Note: the PDK is modified. The flow below ran on ASAP7 with modified .lib files, in which the cells' delays, pin capacitances and power were randomly rescaled. The results are therefore not those of the original ASAP7. The other PDK files (.lef, .gds, wire RC) are unchanged.

==> src/rtl/source_period_meter.sv <==
// Measures clk cycles between rising edges of a synchronous source tick, with a
// one-cycle valid strobe, loss-of-source timeout and a stability lock indicator.
module source_period_meter #(
    parameter int unsigned  MAX_PERIOD = 100_000_000,
    parameter int unsigned  LOCK_COUNT = 4,
    parameter int unsigned  TOLERANCE  = 2,
    localparam int unsigned W          = $clog2(MAX_PERIOD + 1)
) (
    input  logic         clk,
    input  logic         reset,
    input  logic         clear,
    input  logic         enable,
    input  logic         source,
    output logic [W-1:0] period,
    output logic         period_valid,
    output logic         timeout,
    output logic         locked
);

    localparam int unsigned MW = $clog2(LOCK_COUNT + 1);

    typedef enum logic [1:0] {IDLE, ARMED, MEASURE} state_e;

    state_e         state_q, state_d;
    logic           src_q, src_d;
    logic [W-1:0]   cnt_q, cnt_d;
    logic [W-1:0]   prev_q, prev_d;
    logic [W-1:0]   period_q, period_d;
    logic           have_prev_q, have_prev_d;
    logic [MW-1:0]  match_q, match_d;
    logic           valid_q, valid_d;
    logic           timeout_q, timeout_d;
    logic           locked_q, locked_d;

    logic           src_edge;
    logic           at_limit;
    logic           within_tol;
    logic [W-1:0]   cnt_inc;
    logic [MW-1:0]  match_inc;
    logic signed [W:0] diff;
    logic [W:0]     abs_diff;

    assign period       = period_q;
    assign period_valid = valid_q;
    assign timeout      = timeout_q;
    assign locked       = locked_q;

    always_comb begin
        src_edge   = source & ~src_q;
        cnt_inc    = cnt_q + W'(1);
        at_limit   = (cnt_inc == W'(MAX_PERIOD));
        // new period minus previous, widened by one bit so the sign survives
        diff       = $signed({1'b0, cnt_inc}) - $signed({1'b0, prev_q});
        abs_diff   = diff[W] ? $unsigned(-diff) : $unsigned(diff);
        within_tol = (abs_diff <= (W+1)'(TOLERANCE));
        match_inc  = (match_q == MW'(LOCK_COUNT)) ? match_q : match_q + MW'(1);
    end

    always_ff @(posedge clk or posedge reset) begin
        if (reset) state_q <= IDLE;
        else       state_q <= state_d;
    end

    always_comb begin
        state_d = state_q;
        if (clear || !enable) begin
            state_d = IDLE;
        end else begin
            case (state_q)
                IDLE, ARMED: state_d = src_edge ? MEASURE : ARMED;
                MEASURE:     state_d = (!src_edge && at_limit) ? ARMED : MEASURE;
                default:     state_d = IDLE;
            endcase
        end
    end

    always_comb begin
        src_d       = clear ? 1'b1 : source;
        cnt_d       = cnt_q;
        prev_d      = prev_q;
        period_d    = period_q;
        have_prev_d = have_prev_q;
        match_d     = match_q;
        valid_d     = 1'b0;
        timeout_d   = timeout_q;
        locked_d    = locked_q;
        if (clear) begin
            cnt_d       = '0;
            prev_d      = '0;
            period_d    = '0;
            have_prev_d = 1'b0;
            match_d     = '0;
            timeout_d   = 1'b0;
            locked_d    = 1'b0;
        end else if (!enable) begin
            cnt_d       = '0;
            have_prev_d = 1'b0;
            match_d     = '0;
            locked_d    = 1'b0;
        end else begin
            case (state_q)
                IDLE, ARMED: cnt_d = '0;
                MEASURE: begin
                    if (src_edge) begin
                        period_d    = cnt_inc;
                        valid_d     = 1'b1;
                        timeout_d   = 1'b0;
                        cnt_d       = '0;
                        prev_d      = cnt_inc;
                        have_prev_d = 1'b1;
                        if (have_prev_q) begin
                            if (within_tol) begin
                                match_d = match_inc;
                                if (match_inc == MW'(LOCK_COUNT)) locked_d = 1'b1;
                            end else begin
                                match_d  = '0;
                                locked_d = 1'b0;
                            end
                        end
                    end else if (at_limit) begin
                        timeout_d   = 1'b1;
                        locked_d    = 1'b0;
                        match_d     = '0;
                        have_prev_d = 1'b0;
                        cnt_d       = '0;
                    end else begin
                        cnt_d = cnt_inc;
                    end
                end
                default: cnt_d = '0;
            endcase
        end
    end

    always_ff @(posedge clk or posedge reset) begin
        if (reset) begin
            src_q       <= 1'b1;
            cnt_q       <= '0;
            prev_q      <= '0;
            period_q    <= '0;
            have_prev_q <= 1'b0;
            match_q     <= '0;
            valid_q     <= 1'b0;
            timeout_q   <= 1'b0;
            locked_q    <= 1'b0;
        end else begin
            src_q       <= src_d;
            cnt_q       <= cnt_d;
            prev_q      <= prev_d;
            period_q    <= period_d;
            have_prev_q <= have_prev_d;
            match_q     <= match_d;
            valid_q     <= valid_d;
            timeout_q   <= timeout_d;
            locked_q    <= locked_d;
        end
    end

endmodule
==> config.mk <==
export PLATFORM = asap7
export DESIGN_NAME = source_period_meter
export DESIGN_NICKNAME = d
export VERILOG_FILES = /design/src/rtl/source_period_meter.sv
export SDC_FILE = /design/constraint.sdc
export NUM_CORES = 1
export LEC_CHECK = 0
export BUFFER_PORTS_ARGS = -buffer_cell BUFx2_ASAP7_75t_R
export CORE_UTILIZATION = 58
export CORNER = WC
export CTS_BUF_LIST = BUFx4_ASAP7_75t_R
export CTS_CLUSTER_DIAMETER = 5
export DETAILED_ROUTE_END_ITERATION = 10
export PLACE_DENSITY = 0.81
export SLEW_MARGIN = 20
export SYNTH_ARGS = -nofsm -noshare
export SYNTH_HDL_FRONTEND = slang
export SYNTH_SLANG_ARGS = --single-unit
export WC_NLDM_LIB_FILES = /design/modified/asap7sc7p5t_AO_RVT_SS_nldm_211120.lib /design/modified/asap7sc7p5t_INVBUF_RVT_SS_nldm_220122.lib /design/modified/asap7sc7p5t_OA_RVT_SS_nldm_211120.lib /design/modified/asap7sc7p5t_SIMPLE_RVT_SS_nldm_211120.lib /design/modified/asap7sc7p5t_SEQ_RVT_SS_nldm_220123.lib
==> constraint.sdc <==
# times in ps, capacitances in fF
create_clock -name clk -period 820 [get_ports clk]
set_input_delay 41 -clock clk [delete_from_list [all_inputs] [get_ports clk]]
set_output_delay 41 -clock clk [all_outputs]
set_load 0.5 [all_outputs]
==> asap7_excerpts/config.mk <==
# From asap7/config.mk (excerpt)
# A value set with ?= is a default, which the design's own settings replace.
export DONT_USE_CELLS          = *x1p*_ASAP7* *xp*_ASAP7*
export DONT_USE_CELLS          += SDF* ICG*
export IO_PLACER_H             ?= M4
export IO_PLACER_V             ?= M5
export MIN_ROUTING_LAYER       ?= M2
export MIN_CLK_ROUTING_LAYER   ?= M4
export MAX_ROUTING_LAYER       ?= M7
==> asap7_excerpts/tech.lef <==
# From asap7/lef/asap7_tech_1x_201209.lef (excerpt)
LAYER M2
  TYPE ROUTING ;
  DIRECTION HORIZONTAL ;
  WIDTH 0.018 ;
  PITCH 0.045 0.036 ;
END M2
LAYER M3
  TYPE ROUTING ;
  DIRECTION VERTICAL ;
  PITCH 0.036 ;
  WIDTH 0.018 ;
END M3
LAYER M4
  TYPE ROUTING ;
  DIRECTION HORIZONTAL ;
  PITCH 0.048 ;
  WIDTH 0.024 ;
END M4
LAYER M5
  TYPE ROUTING ;
  DIRECTION VERTICAL ;
  PITCH 0.048 ;
  WIDTH 0.024 ;
END M5
LAYER M6
  TYPE ROUTING ;
  DIRECTION HORIZONTAL ;
  PITCH 0.064 ;
  WIDTH 0.032 ;
END M6
LAYER M7
  TYPE ROUTING ;
  DIRECTION VERTICAL ;
  PITCH 0.064 ;
  WIDTH 0.032 ;
  TYPE ROUTING ;
  DIRECTION VERTICAL ;
END M7
# From asap7/lef/asap7sc7p5t_28_R_1x_220121a.lef (excerpt)
SITE asap7sc7p5t
  CLASS CORE ;
  SIZE 0.054 BY 0.270 ;
END asap7sc7p5t
==> asap7_excerpts/setRC.tcl <==
# From asap7/setRC.tcl (excerpt)
# kohm/um and fF/um, for estimates until the routed wires are extracted.
set_layer_rc -layer M2 -resistance 4.62311E-02 -capacitance 1.84542E-01
set_layer_rc -layer M3 -resistance 3.63251E-02 -capacitance 1.53955E-01
set_layer_rc -layer M4 -resistance 2.03083E-02 -capacitance 1.89434E-01
set_layer_rc -layer M5 -resistance 1.93005E-02 -capacitance 1.71593E-01
set_layer_rc -layer M6 -resistance 1.18619E-02 -capacitance 1.76146E-01
set_layer_rc -layer M7 -resistance 1.25311E-02 -capacitance 1.47030E-01
set_wire_rc -signal -resistance 3.23151E-02 -capacitance 1.73323E-01
set_wire_rc -clock -resistance 5.13971E-02 -capacitance 1.44549E-01
==> asap7_excerpts/modified/cells.lib <==
/* modified .lib (not the original values) */
/* An excerpt, not the whole library; the values are the modified ones that the flow read. It holds,
   for a selection of cell families, the type with the most instances after synthesis of the first
   run. Some cells of the worst setup path after layout of the first run are included. Some of that
   path's arcs have their delay table, with only the index points near the path's slews and loads.
   Where several tables fit an arc's edges, the slowest sets its delay; tables that set no delay on
   this path are left out. The other tables are samples, cut to their first index points. Units and
   nominal conditions, the same in each file, are given once. Other cells, attributes and tables are
   omitted. */
/* /design/modified/asap7sc7p5t_AO_RVT_SS_nldm_211120.lib (modified) */
library (asap7sc7p5t_AO_RVT_SS_nldm_211120) {
  delay_model : table_lookup;
  capacitive_load_unit (1,ff);
  leakage_power_unit : "1pW";
  time_unit : "1ps";
  voltage_unit : "1V";
  nom_voltage : 0.63;
  lu_table_template (delay_template_7x7_x1) {
    variable_1 : input_net_transition;
    variable_2 : total_output_net_capacitance;
  }
  power_lut_template (power_template_7x7_x1) {
    variable_1 : input_transition_time;
    variable_2 : total_output_net_capacitance;
  }
  cell (AO21x1_ASAP7_75t_R) {
    area : 0.08748;
    leakage_power () {
      value : 3877.24;
    }
    pin (Y) {
      direction : output;
      function : "(A1 * A2) + (B)";
      max_capacitance : 46.08;
      internal_power () {
        related_pin : "B";
        when : "(!A1 * !A2)";
        rise_power (power_template_7x7_x1) {
          index_1 ("5, 10");
          index_2 ("0.72, 1.44, 2.88");
          values ( \
            "0.0899985, 0.0929508, 0.0952071", \
            "0.0873915, 0.0904581, 0.0929276" \
          );
        }
      }
    }
    pin (A1) {
      direction : input;
      capacitance : 0.411605;
    }
    pin (A2) {
      direction : input;
      capacitance : 0.422602;
    }
    pin (B) {
      direction : input;
      capacitance : 0.423313;
    }
  }
  cell (AO221x1_ASAP7_75t_R) {
    area : 0.1458;
    pin (Y) {
      direction : output;
      function : "(A1 * A2) + (B1 * B2) + (C)";
      max_capacitance : 46.08;
      timing () {
        related_pin : "B1";
        timing_sense : positive_unate;
        timing_type : combinational;
        when : "(A1 * !A2 * B2 * !C)";
        cell_rise (delay_template_7x7_x1) {
          index_1 ("20, 40, 80");
          index_2 ("0.72, 1.44, 2.88");
          values ( \
            "34.6004, 39.9373, 49.2504", \
            "40.6745, 45.999, 55.2896", \
            "50.2718, 55.7844, 65.2894" \
          );
        }
      }
    }
    pin (A1) {
      direction : input;
      capacitance : 0.349724;
    }
    pin (A2) {
      direction : input;
      capacitance : 0.323734;
    }
    pin (B1) {
      direction : input;
      capacitance : 0.386925;
    }
    pin (B2) {
      direction : input;
      capacitance : 0.360849;
    }
    pin (C) {
      direction : input;
      capacitance : 0.358316;
    }
  }
}
/* /design/modified/asap7sc7p5t_INVBUF_RVT_SS_nldm_220122.lib (modified) */
library (asap7sc7p5t_INVBUF_RVT_SS_nldm_211120) {
  lu_table_template (delay_template_7x7_x1) {
    variable_1 : input_net_transition;
    variable_2 : total_output_net_capacitance;
  }
  cell (BUFx2_ASAP7_75t_R) {
    area : 0.0729;
    leakage_power () {
      value : 4714.75;
    }
    pin (Y) {
      direction : output;
      function : "A";
      max_capacitance : 92.16;
    }
    pin (A) {
      direction : input;
      capacitance : 0.53689;
    }
  }
  cell (BUFx6f_ASAP7_75t_R) {
    area : 0.1458;
    pin (Y) {
      direction : output;
      function : "A";
      max_capacitance : 184.32;
      timing () {
        related_pin : "A";
        timing_sense : positive_unate;
        timing_type : combinational;
        cell_fall (delay_template_7x7_x1) {
          index_1 ("20, 40, 80");
          index_2 ("2.88, 5.76");
          values ( \
            "26.5035, 29.6171", \
            "32.8337, 35.9685", \
            "42.155, 45.5256" \
          );
        }
      }
    }
    pin (A) {
      direction : input;
      capacitance : 1.18639;
    }
  }
  cell (INVx1_ASAP7_75t_R) {
    area : 0.04374;
    leakage_power () {
      value : 1209.24;
    }
    pin (Y) {
      direction : output;
      function : "!A";
      max_capacitance : 46.08;
      timing () {
        related_pin : "A";
        timing_sense : negative_unate;
        timing_type : combinational;
        cell_rise (delay_template_7x7_x1) {
          index_1 ("5, 10, 20");
          index_2 ("0.72, 1.44");
          values ( \
            "5.36546, 7.89658", \
            "6.32097, 8.86955", \
            "8.2134, 10.8156" \
          );
        }
      }
    }
    pin (A) {
      direction : input;
      capacitance : 0.480376;
    }
  }
}
/* /design/modified/asap7sc7p5t_OA_RVT_SS_nldm_211120.lib (modified) */
library (asap7sc7p5t_OA_RVT_SS_nldm_211120) {
  lu_table_template (delay_template_7x7_x1) {
    variable_1 : input_net_transition;
    variable_2 : total_output_net_capacitance;
  }
  cell (OA21x2_ASAP7_75t_R) {
    area : 0.10206;
    leakage_power () {
      value : 3743.52;
    }
    pin (Y) {
      direction : output;
      function : "(A1 * B) + (A2 * B)";
      max_capacitance : 92.16;
      timing () {
        related_pin : "A1";
        timing_sense : positive_unate;
        timing_type : combinational;
        cell_rise (delay_template_7x7_x1) {
          index_1 ("5, 10, 20");
          index_2 ("1.44, 2.88, 5.76");
          values ( \
            "16.3065, 19.4397, 24.9084", \
            "17.1333, 20.2708, 25.7413", \
            "18.9976, 22.1201, 27.5947" \
          );
        }
      }
    }
    pin (A1) {
      direction : input;
      capacitance : 0.369364;
    }
    pin (A2) {
      direction : input;
      capacitance : 0.390905;
    }
    pin (B) {
      direction : input;
      capacitance : 0.382758;
    }
  }
}
/* /design/modified/asap7sc7p5t_SIMPLE_RVT_SS_nldm_211120.lib (modified) */
library (asap7sc7p5t_SIMPLE_RVT_SS_nldm_211120) {
  lu_table_template (delay_template_7x7_x1) {
    variable_1 : input_net_transition;
    variable_2 : total_output_net_capacitance;
  }
  power_lut_template (power_template_7x7_x1) {
    variable_1 : input_transition_time;
    variable_2 : total_output_net_capacitance;
  }
  cell (AND2x2_ASAP7_75t_R) {
    area : 0.08748;
    leakage_power () {
      value : 4855.69;
    }
    pin (Y) {
      direction : output;
      function : "(A * B)";
      max_capacitance : 92.16;
    }
    pin (A) {
      direction : input;
      capacitance : 0.416171;
    }
    pin (B) {
      direction : input;
      capacitance : 0.456061;
    }
  }
  cell (AND5x2_ASAP7_75t_R) {
    area : 0.2916;
    pin (Y) {
      direction : output;
      function : "(A * B * C * D * E)";
      max_capacitance : 368.64;
      timing () {
        related_pin : "B";
        timing_sense : positive_unate;
        timing_type : combinational;
        cell_rise (delay_template_7x7_x1) {
          index_1 ("10, 20, 40");
          index_2 ("5.76, 11.52, 23.04");
          values ( \
            "65.4564, 85.315, 121.782", \
            "67.9506, 87.8127, 124.281", \
            "72.5143, 92.3722, 128.849" \
          );
        }
      }
    }
    pin (A) {
      direction : input;
      capacitance : 0.865657;
    }
    pin (B) {
      direction : input;
      capacitance : 0.823146;
    }
    pin (C) {
      direction : input;
      capacitance : 0.848453;
    }
    pin (D) {
      direction : input;
      capacitance : 0.820246;
    }
    pin (E) {
      direction : input;
      capacitance : 0.807305;
    }
  }
  cell (MAJx2_ASAP7_75t_R) {
    area : 0.13122;
    leakage_power () {
      value : 6188.49;
    }
    pin (Y) {
      direction : output;
      function : "(A * B) + (A * C) + (B * C)";
      max_capacitance : 92.16;
      timing () {
        related_pin : "A";
        timing_sense : positive_unate;
        timing_type : combinational;
        cell_rise (delay_template_7x7_x1) {
          index_1 ("5, 10");
          index_2 ("1.44, 2.88");
          values ( \
            "27.9048, 33.0876", \
            "29.2472, 34.4155" \
          );
        }
      }
    }
    pin (A) {
      direction : input;
      capacitance : 0.433586;
    }
    pin (B) {
      direction : input;
      capacitance : 0.816059;
    }
    pin (C) {
      direction : input;
      capacitance : 0.688444;
    }
  }
  cell (NAND2x1_ASAP7_75t_R) {
    area : 0.08748;
    leakage_power () {
      value : 1835.82;
    }
    pin (Y) {
      direction : output;
      function : "(!A) + (!B)";
      max_capacitance : 46.08;
    }
    pin (A) {
      direction : input;
      capacitance : 0.878654;
    }
    pin (B) {
      direction : input;
      capacitance : 0.878222;
    }
  }
  cell (NAND3x1_ASAP7_75t_R) {
    area : 0.16038;
    pin (Y) {
      direction : output;
      function : "(!A) + (!B) + (!C)";
      max_capacitance : 46.08;
      timing () {
        related_pin : "A";
        timing_sense : negative_unate;
        timing_type : combinational;
        cell_rise (delay_template_7x7_x1) {
          index_1 ("10, 20, 40");
          index_2 ("0.72, 1.44");
          values ( \
            "9.04299, 11.9162", \
            "11.0266, 13.8401", \
            "14.5181, 17.8837" \
          );
        }
      }
    }
    pin (A) {
      direction : input;
      capacitance : 1.14504;
    }
    pin (B) {
      direction : input;
      capacitance : 1.11255;
    }
    pin (C) {
      direction : input;
      capacitance : 1.06332;
    }
  }
  cell (NOR2x1_ASAP7_75t_R) {
    area : 0.08748;
    leakage_power () {
      value : 3503.05;
    }
    pin (Y) {
      direction : output;
      function : "(!A * !B)";
      max_capacitance : 46.08;
      timing () {
        related_pin : "A";
        timing_sense : negative_unate;
        timing_type : combinational;
        cell_rise (delay_template_7x7_x1) {
          index_1 ("5, 10");
          index_2 ("0.72, 1.44, 2.88");
          values ( \
            "11.2952, 15.0618, 22.5127", \
            "12.6172, 16.4117, 23.8933" \
          );
        }
      }
    }
    pin (A) {
      direction : input;
      capacitance : 0.676948;
    }
    pin (B) {
      direction : input;
      capacitance : 0.688071;
    }
  }
  cell (OR3x1_ASAP7_75t_R) {
    area : 0.08748;
    leakage_power () {
      value : 2163.13;
    }
    pin (Y) {
      direction : output;
      function : "(A) + (B) + (C)";
      max_capacitance : 46.08;
    }
    pin (A) {
      direction : input;
      capacitance : 0.488769;
    }
    pin (B) {
      direction : input;
      capacitance : 0.454704;
    }
    pin (C) {
      direction : input;
      capacitance : 0.455167;
    }
  }
  cell (OR5x2_ASAP7_75t_R) {
    area : 0.13122;
    pin (Y) {
      direction : output;
      function : "(A) + (B) + (C) + (D) + (E)";
      max_capacitance : 92.16;
      timing () {
        related_pin : "D";
        timing_sense : positive_unate;
        timing_type : combinational;
        cell_fall (delay_template_7x7_x1) {
          index_1 ("20, 40, 80");
          index_2 ("5.76, 11.52, 23.04");
          values ( \
            "67.8441, 80.1133, 100.495", \
            "69.8814, 82.1475, 102.538", \
            "73.4632, 85.7162, 106.1" \
          );
        }
      }
    }
    pin (A) {
      direction : input;
      capacitance : 0.429316;
    }
    pin (B) {
      direction : input;
      capacitance : 0.384545;
    }
    pin (C) {
      direction : input;
      capacitance : 0.383075;
    }
    pin (D) {
      direction : input;
      capacitance : 0.385161;
    }
    pin (E) {
      direction : input;
      capacitance : 0.418764;
    }
  }
  cell (TIEHIx1_ASAP7_75t_R) {
    area : 0.04374;
    leakage_power () {
      value : 2.60688;
    }
    pin (H) {
      direction : output;
      function : "1";
    }
  }
  cell (XNOR2x1_ASAP7_75t_R) {
    area : 0.17496;
    pin (Y) {
      direction : output;
      function : "(A * B) + (!A * !B)";
      max_capacitance : 46.08;
      timing () {
        related_pin : "A";
        timing_sense : positive_unate;
        timing_type : combinational;
        when : "B";
        cell_fall (delay_template_7x7_x1) {
          index_1 ("10, 20, 40");
          index_2 ("0.72, 1.44, 2.88");
          values ( \
            "21.9295, 24.5913, 29.5792", \
            "24.5253, 27.2364, 32.3937", \
            "29.3501, 32.1636, 37.34" \
          );
        }
      }
    }
    pin (A) {
      direction : input;
      capacitance : 1.10055;
    }
    pin (B) {
      direction : input;
      capacitance : 1.10752;
    }
  }
  cell (XNOR2x2_ASAP7_75t_R) {
    area : 0.16038;
    leakage_power () {
      value : 4165.55;
    }
    pin (Y) {
      direction : output;
      function : "(A * B) + (!A * !B)";
      max_capacitance : 92.16;
      internal_power () {
        related_pin : "B";
        when : "!A";
        rise_power (power_template_7x7_x1) {
          index_1 ("5, 10, 20");
          index_2 ("1.44, 2.88");
          values ( \
            "0.288452, 0.292567", \
            "0.285812, 0.289841", \
            "0.283209, 0.287261" \
          );
        }
      }
    }
    pin (A) {
      direction : input;
      capacitance : 0.712731;
    }
    pin (B) {
      direction : input;
      capacitance : 0.678445;
    }
  }
}
/* /design/modified/asap7sc7p5t_SEQ_RVT_SS_nldm_220123.lib (modified) */
library (asap7sc7p5t_SEQ_RVT_SS_nldm_220123) {
  lu_table_template (delay_template_7x7) {
    variable_1 : input_net_transition;
    variable_2 : total_output_net_capacitance;
  }
  power_lut_template (passive_power_template_7x1) {
    variable_1 : input_transition_time;
  }
  cell (DFFASRHQNx1_ASAP7_75t_R) {
    area : 0.37908;
    leakage_power () {
      value : 9410.32;
    }
    pin (QN) {
      direction : output;
      function : "IQN";
      max_capacitance : 46.08;
      timing () {
        related_pin : "CLK";
        timing_sense : non_unate;
        timing_type : rising_edge;
        cell_fall (delay_template_7x7) {
          index_1 ("10, 20, 40, 80");
          index_2 ("0.72, 1.44, 2.88");
          values ( \
            "74.7814, 83.312, 96.2325", \
            "78.1499, 86.659, 99.584", \
            "84.4337, 92.9419, 105.876", \
            "94.458, 102.999, 115.934" \
          );
        }
      }
    }
    pin (CLK) {
      direction : input;
      capacitance : 0.334166;
      internal_power () {
        when : "(!D * !RESETN * !SETN * !QN)";
        rise_power (passive_power_template_7x1) {
          index_1 ("5, 10, 20");
          values ( \
            "0.265335, 0.26337, 0.260258" \
          );
        }
      }
    }
    pin (D) {
      direction : input;
      capacitance : 0.406414;
    }
    pin (RESETN) {
      direction : input;
      capacitance : 0.542099;
    }
    pin (SETN) {
      direction : input;
      capacitance : 0.790336;
    }
    ff (IQN,IQNN) {
      clear : "!SETN";
      clocked_on : "CLK";
      next_state : "!D";
      preset : "!RESETN";
    }
  }
}
(results with the modified .lib)
Cells and area after synthesis of the first run, for the excerpt's cell types --
Cells by type:
- INVx1 | number 73, area 3.193 µm²
- DFFASRHQNx1 | number 64, area 24.261 µm²
- AO21x1 | number 61, area 5.336 µm²
- AND2x2 | number 56, area 4.899 µm²
- BUFx2 | number 55, area 4.010 µm²
- XNOR2x2 | number 53, area 8.500 µm²
- NAND2x1 | number 43, area 3.762 µm²
- OR3x1 | number 39, area 3.412 µm²
- NOR2x1 | number 37, area 3.237 µm²
- OA21x2 | number 30, area 3.062 µm²
- NAND3x1 | number 11, area 1.764 µm²
- AO221x1 | number 11, area 1.604 µm²
- MAJx2 | number 6, area 0.787 µm²
- XNOR2x1 | number 4, area 0.700 µm²
- AND5x2 | number 2, area 0.583 µm²
- BUFx6f | number 2, area 0.292 µm²
- TIEHIx1 | number 1, area 0.044 µm²
- types not in the excerpt (27) | number 341, area 42.851 µm²
- all cells | number 889, area 112.295 µm²

Worst setup path after layout of the first run, arc by arc --
With extracted wires. A load is pins plus wire; the timer also models wire resistance, so a delay can differ from the table's value at that load.
Start of the path: path kind register -> register, clock arrival at the launching flip-flop 83.7 ps
Arcs:
- DFFASRHQNx1 | arc CLK->QN, transitions rise->fall, input wire delay 0.0 ps, input transition 27.1 ps, load capacitance 1.63 fF, arc delay 90.5 ps
- OR5x2 | arc D->Y, transitions fall->fall, input wire delay 0.3 ps, input transition 42.8 ps, load capacitance 6.53 fF, arc delay 70.9 ps
- BUFx6f | arc A->Y, transitions fall->fall, input wire delay 2.5 ps, input transition 40.2 ps, load capacitance 4.25 fF, arc delay 34.2 ps
- OR3x1 | arc B->Y, transitions fall->fall, input wire delay 0.4 ps, input transition 14.3 ps, load capacitance 3.23 fF, arc delay 37.6 ps
- OR3x1 | arc A->Y, transitions fall->fall, input wire delay 0.4 ps, input transition 27.8 ps, load capacitance 2.99 fF, arc delay 37.4 ps
- AO32x1 | arc A2->Y, transitions fall->fall, input wire delay 0.3 ps, input transition 26.6 ps, load capacitance 2.04 fF, arc delay 51.0 ps
- AO32x1 | arc B1->Y, transitions fall->fall, input wire delay 0.3 ps, input transition 29.4 ps, load capacitance 1.23 fF, arc delay 48.1 ps
- AO221x1 | arc B2->Y, transitions fall->fall, input wire delay 0.1 ps, input transition 21.5 ps, load capacitance 2.27 fF, arc delay 51.5 ps
- AO21x2 | arc B->Y, transitions fall->fall, input wire delay 0.2 ps, input transition 32.0 ps, load capacitance 2.59 fF, arc delay 44.8 ps
- XNOR2x1 | arc A->Y, transitions fall->fall, input wire delay 0.2 ps, input transition 21.8 ps, load capacitance 1.56 fF, arc delay 28.1 ps
- AND5x2 | arc E->Y, transitions fall->fall, input wire delay 0.1 ps, input transition 19.7 ps, load capacitance 2.12 fF, arc delay 47.2 ps
- AO31x2 | arc A3->Y, transitions fall->fall, input wire delay 0.2 ps, input transition 19.3 ps, load capacitance 4.03 fF, arc delay 37.5 ps
- BUFx3 | arc A->Y, transitions fall->fall, input wire delay 0.4 ps, input transition 25.4 ps, load capacitance 1.29 fF, arc delay 29.0 ps
- NAND3x1 | arc A->Y, transitions fall->rise, input wire delay 0.1 ps, input transition 11.2 ps, load capacitance 0.94 fF, arc delay 10.1 ps
- AND5x2 | arc D->Y, transitions rise->rise, input wire delay 0.1 ps, input transition 20.3 ps, load capacitance 1.54 fF, arc delay 59.5 ps
- AND5x2 | arc B->Y, transitions rise->rise, input wire delay 0.2 ps, input transition 24.8 ps, load capacitance 2.06 fF, arc delay 56.2 ps
- AO221x1 | arc B1->Y, transitions rise->rise, input wire delay 0.2 ps, input transition 28.1 ps, load capacitance 0.47 fF, arc delay 35.2 ps
End of the path: arrival 858.6 ps, required time 877.9 ps, setup slack 19.3 ps

(results with the modified .lib)
==> results of run 1 <==
## synth_stat cells, types with 2 or more instances
cell	number
AO31x2	8
AND4x1	20
AND3x1	52
OA21x2	30
AND5x1	11
OAI22x1	2
XOR2x2	17
AO211x2	8
AOI22x1	2
AND2x2	56
AO22x1	8
OA211x2	26
OA31x2	10
OR3x1	39
DFFASRHQNx1	64
BUFx3	6
XNOR2x2	53
OR5x1	6
NAND2x1	43
OR2x2	30
OAI21x1	23
NAND3x1	11
MAJx2	6
NOR3x1	22
AOI211x1	10
OR4x1	19
INVx1	73
AO32x1	38
AO221x1	11
BUFx2	55
NOR2x1	37
AND5x2	2
XNOR2x1	4
AOI221x1	3
AOI21x1	14
BUFx6f	2
AO21x1	61
## worst max-delay path, delay by kind of cell (launching register included)
kind	cells	cell delay [ps]
AO/OA/AOI/OAI	6	268
buffers and inverters	2	63
XOR/XNOR	1	28
AND/OR/NAND/NOR	7	319
flip-flops	1	90
## flip-flops by register name, indices dropped and copies added (netlist names)
register and cells:
src_q 1, state_q 2, period 27, period_valid 1, cnt_q 27, locked 1, have_prev_q 1, match_q 3
timeout 1
## power by group
part,internal (uW),switching [uW]
clock,25.3,24.1
combinational,1.73,4.26
sequential,49.5,0.170
## cells in the final DEF (no fill, tap or decap), types with 10 or more instances in the layout
master and count:
XNOR2x2 53, XOR2x2 17, OAI21x1 23, BUFx2 76, NOR2x1 37, AO21x1 60, OA211x2 26, AOI21x1 14
AOI211x1 10, AND2x2 56, NAND2x1 43, INVx1 73, BUFx4 10, AND3x1 52, OR2x2 30, OR4x1 18
NOR3x1 22, AO32x1 38, OA21x2 30, NAND3x1 11, OA31x2 10, AO221x1 11, AND4x1 19, TIEHIx1 64
OR3x1 38, DFFASRHQNx1 64
## stage by stage
| step | instances | instance area [um^2] | utilization (%) | setup slack (ps) |
|---|---|---|---|---|
| 3_3_place_gp | 1061 | 119 | 62.2 | 16.3 |
| 6_report | 1092 | 122 | 63.7 | 19.3 |
| 3_5_place_dp | 1061 | 119 | 62.2 | 8.55 |
| 2_1_floorplan | 952 | 115 | - | 3.00 |
| 4_1_cts | 1082 | 121 | 63.1 | 7.94 |
| 5_1_grt | 1092 | 122 | 63.7 | 3.34 |
## layout make-up
type	count	area (um^2)	share of cell area (%)
multi-input combinational	687	80.3	66.0
sequential	64	24.3	19.9
timing repair buffer	86	6.79	5.58
inverter	73	3.21	2.63
tap	102	2.97	2.44
tie	64	2.80	2.30
clock buffer	10	1.02	0.838
clock inverter	6	0.408	0.335
## routing by layer
| metal | vias to the layer above | part of all wire [%] |
|---|---|---|
| M7 | - | 0 |
| M6 | 0 | 0 |
| M3 | 579 | 50 |
| M5 | 0 | 1.6 |
| M2 | 4837 | 37 |
| M1 | 3354 | - |
| M4 | 40 | 11 |
## worst paths after layout
path,to,from,cells after the start,slack [ps]
setup reg to reg,match_q[1],cnt_q[3],16,19
hold / removal,state_q[0],enable,3,11
hold reg to reg,locked,locked,2,73
max in group asynchronous,src_q,reset,3,714
setup / recovery,match_q[1],cnt_q[3],16,19
min in group asynchronous,cnt_q[6],reset,3,20
## kinds of logic (layout without fill, tap and decap cells)
logic type               Yosys count  in the layout
flip-flops                        64             64
AND/OR/NAND/NOR                  349            349
buffers and inverters            137            175
adder cells (fa/ha/maj)            7              7
other                              1             64
AO/OA/AOI/OAI                    257            257
XOR/XNOR                          74             74
## timing repair
item	4_1_cts	5_1_grt
gates resized for setup	0	7
setup buffers	0	9
hold buffers	5	0
endpoints found under the hold margin	15	0
setup endpoints to repair	0	4
==> reports/qor.csv, run 1 <==
metric,value,unit
status,"complete, no violations",
clock-root-buffer,BUFx4,
numCtsBuffers,9,
synthCells,889,
rows,51,
vias,8810,
ys_ff_latch,64,
slew_viol_final,0,
worstSetupPathType,flip-flop to flip-flop,
cp_slowest_stage_delay,91,ps
wl_per_cell,2.12,um
min_period,801,ps
wl,2320,um
synth_comb_area_leader,simple AND/OR/NAND/NOR gates,
end_kind,flip-flop,
grt_pass1_wl,3660,um
syn-cell-area,112,um^2
timing.critical_path.mode_cell,AND5x2,
die_w,15.9,um
cp.arrival,859,ps
final_nets,991,
cp_max_fo,6,
crit_path_start_kind,flip-flop,
cts.sinks,64,
rsz0062_at_grt,false,
grt.m2_usage,27.6,%
drc,0,
maxCapViolCount,0,
initial_utilization,58.8,%
finalPower,109,uW
p_per_area,892,nW/um^2
htree_levels,3,
worst_pin_slew,244,ps
busiest_layer,M2,
gr-usage-m3,22.5,%
fp.dieH,15.9,um
fillers,1047,
antenna_cells,0,
hold_viol_final,0,
route.m4.wl,251,um
clk_pin_slew_worst_paths,29,ps
ant_nets,0,
clk_path_buf_depth,2,
synthArstFlopShare,100,%
synth_fa_ha_area_share,0.883,%
gp_congestion,0.601,
synthTopCellsByArea,"DFFASRHQNx1 22%, XNOR2x2 7.6%, AO21x1 4.8%",
drt-pass1-iter-count,4,
cts_tree,built,
ios,35,
timing.fmax,1250,MHz
setup_viol,0,
drt_iter0_markers,318,
globalRoutem4Util,2.24,%
synth_seq_area_share,21.6,%
crit_path_top_delay_cell,DFFASRHQNx1,
clock_skew,7.33,ps
grt_overflow,0,
synth_xor_area_share,10.6,%
io_buffer_count,34,
post-dp-hpwl,1800,um
ys.flop_type,DFFASRHQNx1,
layout-drive-gt1-share,36.5,%
syn_to_final_growth,8.45,%
core,191,um^2
slew_headroom,23.8,%
finalCritPeriodShare,97.6,%
die_area,253,um^2
crit_chain,OR5x2 -> BUFx6f -> OR3x1 -> OR3x1 -> AO32x1 -> AO32x1 -> AO221x1 -> AO21x2 -> XNOR2x1 -> AND5x2 -> AO31x2 -> BUFx3 -> NAND3x1 -> AND5x2 -> AND5x2 -> AO221x1,
grt.total_usage,11.1,%
avgViaCountPerCell,8.07,
timing.hold.ws,10.5,ps
setup_tns,0,ps
syn-mean-instance-area,0.126,um^2
hold_path.class,input pin to flip-flop,
routed-wl-m3,1160,um
synth_area_leader_cell,DFFASRHQNx1,
wirelength_m2,866,um
grt_max_degree,65,
synth_top_area_share,21.6,%
synth_cell_types,44,
required,878,ps
synth_compound_area_share,28.7,%
synth-simple-area-share,30.8,%
peakVddDrop,503,uV
yosys_warnings,1,
grt_pass1_vias,7743,
p_leak,3.55,uW
insertion_delay,86,ps
Note: power is estimated with default switching activity, not from simulation.
==> inputs of run 2 (changes only) <==
Settings changed: CELL_PAD_IN_SITES_DETAIL_PLACEMENT from default to 0, CELL_PAD_IN_SITES_GLOBAL_PLACEMENT from default to 2, CORE_UTILIZATION 58 to 39, PLACE_DENSITY 0.81 to default, PLACE_DENSITY_LB_ADDON from default to 0.1.
(results with the modified .lib)
==> run 2 against run 1 <==
Effect of this change:
- combinational power increased by 4.7%
- final area increased by 1.1%
- critical path depth unchanged
- core utilization decreased by 20 points
- critical path type unchanged
- largest power group is now clock
- highest routed layer unchanged
==> reports/qor.csv, run 2 (synthesis results as in run 1) <==
metric,value,unit,change
status,"complete, no violations",,unchanged
p_comb_share,8.6,%,was 8.5%
hold_path.class,input pin to flip-flop,,unchanged
dp_cells,1092,,was 1061
wl_per_cell,2.43,um,was 2.12 um
fp.dieH,19.0,um,was 15.9 um
antenna_cells,0,,unchanged
wl,2730,um,was 2320 um
required,878,ps,about the same
clk_pin_slew_worst_paths,31,ps,was 29 ps
finalCritPeriodShare,99.1,%,was 97.6%
htree_levels,3,,unchanged
switchingPower,30.0,uW,was 28.6 uW
rows,62,,was 51
ios,35,,unchanged
clock-root-buffer,BUFx4,,unchanged
cts.sinks,64,,unchanged
route.m4.wl,162,um,was 251 um
critPathTopFamily,simple AND/OR/NAND/NOR gates,,unchanged
syn_to_final_growth,9.63,%,was 8.45%
crit_chain,BUFx3 -> XNOR2x2 -> FAx1 -> AO22x1 -> AO32x1 -> AO32x1 -> AO22x2 -> AO21x1 -> XNOR2x2 -> AND4x2 -> AND4x1 -> OR3x1 -> AND5x2 -> AND5x2 -> AND5x2 -> AO221x1,,was OR5x2 -> BUFx6f -> OR3x1 -> OR3x1 -> AO32x1 -> AO32x1 -> AO221x1 -> AO21x2 -> XNOR2x1 -> AND5x2 -> AO31x2 -> BUFx3 -> NAND3x1 -> AND5x2 -> AND5x2 -> AO221x1
netSwitchingFraction,26.6,%,was 26.3%
grt_max_degree,65,,unchanged
worstSetupPathType,flip-flop to flip-flop,,unchanged
peakVddDrop,511,uV,was 503 uV
numCtsBuffers,9,,unchanged
avgViaCountPerCell,7.88,,was 8.07
drt_iter0_markers,223,,was 318
crit_path_start_kind,flip-flop,,unchanged
layout_commonest_cell,BUFx2,,unchanged
timing.critical_path.mode_cell,AND5x2,,unchanged
post-dp-hpwl,2130,um,was 1800 um
min_period,813,ps,was 801 ps
setup_viol,0,,unchanged
clkPwrFrac,47.1,%,was 45.5%
p_per_area,914,nW/um^2,was 892 nW/um^2
routed-wl-m3,1320,um,was 1160 um
initial_utilization,39.7,%,was 58.8%
seqPwrFrac,44.3,%,was 46.0%
die_area,360,um^2,was 253 um^2
p_int,79.0,uW,was 76.5 uW
hold_viol_final,0,,unchanged
die_w,19.0,um,was 15.9 um
grt_pass1_vias,7967,,was 7743
crit_path_top_delay_cell,DFFASRHQNx1,,unchanged
timing.fmax,1230,MHz,was 1250 MHz
gp_congestion,0.582,,was 0.601
wirelength_m2,1210,um,was 866 um
path_buf_inv,1,,was 2
clk_path_buf_depth,2,,unchanged
area.sequential,24.3,um^2,unchanged
maxCapViolCount,0,,unchanged
slew_viol_final,0,,unchanged
insertion_delay,87,ps,was 86 ps
clock_skew,6.96,ps,was 7.33 ps
end_kind,flip-flop,,unchanged
final_cell_mix,"81 x BUFx2, 73 x INVx1, 64 x DFFASRHQNx1, 64 x TIEHIx1, 60 x AO21x1",,"was 76 x BUFx2, 73 x INVx1, 64 x DFFASRHQNx1, 64 x TIEHIx1, 60 x AO21x1"
detailedPlace.worstSlack,-3.73,ps,was 8.55 ps
drt-pass1-iter-count,4,,unchanged
ant_nets,0,,unchanged
worst_pin_slew,208,ps,was 244 ps
final_nets,999,,was 991
fillers,1499,,was 1047
final_cells,1122,,was 1092
vias,8844,,was 8810
core,283,um^2,was 191 um^2
finalWorstSetupSlack,7.37,ps,was 19.3 ps
multi_input_area,80.3,um^2,about the same
rsz0062_at_grt,true,,was false
cts_tree,built,,unchanged
cp_slowest_stage_delay,93,ps,was 91 ps
grt_overflow,0,,unchanged
grt_pass1_wl,4250,um,was 3660 um
slew_headroom,34.9,%,was 23.8%
drc,0,,unchanged
cp_max_fo,6,,unchanged
layout-drive-gt1-share,36.8,%,was 36.5%
p_leak,3.59,uW,was 3.55 uW
grt.total_usage,9.16,%,was 11.1%
io_buffer_count,34,,unchanged
cp.arrival,871,ps,was 859 ps
## run 2: power groups by stage
stage          logic [uW]  clock network (uW)  registers, uW
2_1_floorplan        7.54                   0           51.2
3_3_place_gp         8.72                   0           51.3
3_5_place_dp         9.13                   0           51.3
4_1_cts              9.58                54.2           49.9
5_1_grt              10.2                56.9           49.8
6_report             9.65                53.0           49.9
## run 2: routing by layer
layer / track usage (%) / part of all wire (%)
M6: 0 / 0
M5: 1.50 / 1.2
M2: 23.4 / 45
M4: 1.76 / 5.9
M3: 17.9 / 48
M7: 0 / 0
## run 2: repair_timing
action / CTS / global route
pin swaps: 10 / 15
hold endpoints to repair: 24 / 0
setup buffers: 5 / 4
setup endpoints to repair: 3 / 4
hold buffers: 5 / 0
resized for setup: 2 / 3
## run 2: worst paths after layout
| path | start | to | slack, ps | cells after the start |
|---|---|---|---|---|
| worst max-delay path | cnt_q[0] | match_q[1] | 7 | 16 |
| worst min-delay path | enable | state_q[0] | 6 | 3 |
| worst max register to register | cnt_q[0] | match_q[1] | 7 | 16 |
| worst min register to register | locked | locked | 75 | 2 |
| max in group asynchronous | reset | src_q | 707 | 3 |
| min in group asynchronous | reset | period_valid | 17 | 3 |
## run 2: worst reg2reg max path: cells and delay by family, from the launching register on
family	cells	stage delay, ps
and+or+nand+nor	6	296
AOI/OAI and AO/OA	6	248
DFF	1	93
xor gates and xnor gates	2	78
buffers and inverters	1	40
adders and majority gates	1	29
## run 2: final cells by class
| class | count | share of cell area, % |
|---|---|---|
| Tap cell | 124 | 2.94 |
| Timing Repair Buffer | 94 | 6.05 |
| Tie cell | 64 | 2.27 |
| Clock buffer | 11 | 0.912 |
| Inverter | 73 | 2.61 |
| Clock inverter | 5 | 0.296 |
| Multi-Input combinational cell | 687 | 65.2 |
| Sequential cell | 64 | 19.7 |
## run 2: per-stage QoR
step | util [%] | total power [uW] | area [um^2] | setup TNS (ps) | hold slack (ps)
2_1_floorplan | - | 58.8 | 115 | 0 | 48.5
3_3_place_gp | 42.4 | 60.0 | 120 | 0 | 69.5
3_5_place_dp | 42.5 | 60.4 | 120 | -5.07 | 69.6
4_1_cts | 43.3 | 114 | 123 | 0 | 2.38
5_1_grt | 43.5 | 117 | 123 | -26.3 | 1.06
6_report | 43.5 | 113 | 123 | 0 | 6.07
==> inputs of run 3 (changes only) <==
Settings changed: PLACE_DENSITY from default to 0.82, PLACE_DENSITY_LB_ADDON 0.1 to default.
(results with the modified .lib)
==> run 3 against run 2 <==
Effect of this change:
- clock power decreased by 13%
- worst setup slack improved by 11 ps
- global-route usage fell by 0.56 points
- sequential power barely moved
- sequential share of layout area up 0.052 points
- flip-flop and latch count unchanged
- maximum frequency increased by 1.4%
- total power fell by 6.1%
- register-to-register slack gained 11 ps
- worst hold slack better by 14 ps
- clock skew shrank 0.97 ps
- largest power group is now sequential cells
- core utilization fell by 0.11 points
==> reports/qor.csv, run 3 (synthesis results as in run 1) <==
metric,value,unit,change
status,"complete, no violations",,unchanged
initial_utilization,39.7,%,unchanged
wl,2600,um,was 2730 um
hold_viol_final,0,,unchanged
insertion_delay,86,ps,was 87 ps
timing.fmax,1250,MHz,was 1230 MHz
finalPower,106,uW,was 113 uW
gp_congestion,0.595,,was 0.582
fp.dieH,19.0,um,unchanged
grt.total_usage,8.60,%,was 9.16%
final_nets,999,,unchanged
fillers,1573,,was 1499
p_leak,3.56,uW,was 3.59 uW
area.sequential,24.3,um^2,unchanged
crit_path_start_kind,flip-flop,,unchanged
htree_levels,3,,unchanged
peakVddDrop,486,uV,was 511 uV
die_area,360,um^2,unchanged
dp_cells,1088,,was 1092
slew_headroom,33.2,%,was 34.9%
cts.sinks,64,,unchanged
crit_chain,OR5x1 -> BUFx3 -> XNOR2x1 -> XNOR2x1 -> AO32x1 -> AO22x2 -> AO21x1 -> AO21x1 -> XNOR2x2 -> AND5x2 -> AO31x2 -> AO21x1 -> AND4x1 -> AND5x2 -> AO221x1,,was BUFx3 -> XNOR2x2 -> FAx1 -> AO22x1 -> AO32x1 -> AO32x1 -> AO22x2 -> AO21x1 -> XNOR2x2 -> AND4x2 -> AND4x1 -> OR3x1 -> AND5x2 -> AND5x2 -> AND5x2 -> AO221x1
p_per_area,860,nW/um^2,was 914 nW/um^2
final_cell_mix,"83 x BUFx2, 74 x INVx1, 64 x DFFASRHQNx1, 64 x TIEHIx1, 61 x AO21x1",,"was 81 x BUFx2, 73 x INVx1, 64 x DFFASRHQNx1, 64 x TIEHIx1, 60 x AO21x1"
dpl-instance-area,120,um^2,about the same
numCtsBuffers,9,,unchanged
grt_overflow,0,,unchanged
drc,0,,unchanged
cp_slowest_stage_delay,103,ps,was 93 ps
final_cell_area,123,um^2,about the same
drt_iter0_markers,228,,was 223
cts_tree,built,,unchanged
avgViaCountPerCell,7.81,,was 7.88
path_buf_inv,1,,unchanged
maxCapViolCount,0,,unchanged
clk_pin_slew_worst_paths,27,ps,was 31 ps
end_kind,flip-flop,,unchanged
min_period,801,ps,was 813 ps
clk_path_buf_depth,2,,unchanged
clock_skew,5.99,ps,was 6.96 ps
post-dp-hpwl,2020,um,was 2130 um
grt_max_degree,65,,unchanged
layout_commonest_cell,BUFx2,,unchanged
multi_input_area,80.3,um^2,about the same
ios,35,,unchanged
wl_per_cell,2.31,um,was 2.43 um
vias,8756,,was 8844
critPathTopFamily,compound AO/OA/AOI/OAI gates,,was simple AND/OR/NAND/NOR gates
cp.arrival,863,ps,was 871 ps
worst_pin_slew,214,ps,was 208 ps
ant_nets,0,,unchanged
cp_max_fo,6,,unchanged
grt_pass1_wl,3970,um,was 4250 um
core,283,um^2,unchanged
timing.critical_path.mode_cell,AO21x1,,was AND5x2
setup_tns,0,ps,unchanged
drt-pass1-iter-count,3,,was 4
crit_path_top_delay_cell,DFFASRHQNx1,,unchanged
required,881,ps,was 878 ps
layout-drive-gt1-share,36.6,%,was 36.8%
worstSetupPathType,flip-flop to flip-flop,,unchanged
die_w,19.0,um,unchanged
syn_to_final_growth,9.35,%,was 9.63%
final_cells,1121,,was 1122
setup_viol,0,,unchanged
finalCritPeriodShare,97.7,%,was 99.1%
fin_util,43.4,%,was 43.5%
antenna_cells,0,,unchanged
rows,62,,unchanged
clock-root-buffer,BUFx4,,unchanged
slew_viol_final,0,,unchanged
io_buffer_count,34,,unchanged
grt_pass1_vias,7684,,was 7967
hold_path.class,input pin to flip-flop,,unchanged
[run 3: where the power goes]
part | switching (uW) | internal [uW]
clock network | 23.4 | 22.6
registers | 0.165 | 49.5
logic | 4.36 | 2.09
[run 3: per-layer routing]
layer / share of wire [%] / routed length (um) / global-route usage (%) / up-vias
M3: 48 / 1240 / 16.6 / 356
M2: 45 / 1160 / 22.0 / 4988
M4: 6.1 / 159 / 1.49 / 43
M6: 0 / 0 / 0 / 0
M7: 0 / 0 / 0 / -
M5: 1.5 / 39 / 1.74 / 0
M1: - / - / - / 3369
[run 3: repair_timing]
item	CTS	global route
hold endpoints to repair	11	1
setup buffers	0	9
gates resized for setup	0	7
hold buffers	5	1
setup endpoints to repair	0	4
[run 3: path summary, 6_finish.rpt]
| path | end | cells past startpoint | start | slack (ps) |
|---|---|---|---|---|
| min in group asynchronous | period[20] | 3 | reset | 21 |
| max in group asynchronous | src_q | 3 | reset | 701 |
| max | match_q[1] | 15 | cnt_q[0] | 19 |
| min reg2reg | locked | 2 | locked | 75 |
| min | period[1] | 4 | clear | 20 |
| max reg2reg | match_q[1] | 15 | cnt_q[0] | 19 |
[run 3: area by class of cell]
cell class                      count  area share (%)
Inverter                           73            2.61
Timing Repair Buffer               94            5.95
Clock buffer                        9           0.748
Clock inverter                      6           0.285
Tap cell                          124            2.94
Multi-Input combinational cell    687            65.4
Tie cell                           64            2.28
Sequential cell                    64            19.8
[run 3: worst min-delay path: cells and delay by family]
family	cells	cell delay [ps]
AO/OA/AOI/OAI	2	44
buffers and inverters	2	43
[run 3: metrics by stage]
| stage | hold slack, ps | setup WS, ps |
|---|---|---|
| 6_report | 20.3 | 18.7 |
| 5_1_grt | 13.7 | -3.04 |
| 4_1_cts | 3.05 | 5.48 |
| 3_5_place_dp | 69.3 | 5.84 |
| 3_3_place_gp | 69.2 | 15.1 |
| 2_1_floorplan | 48.5 | 3.00 |
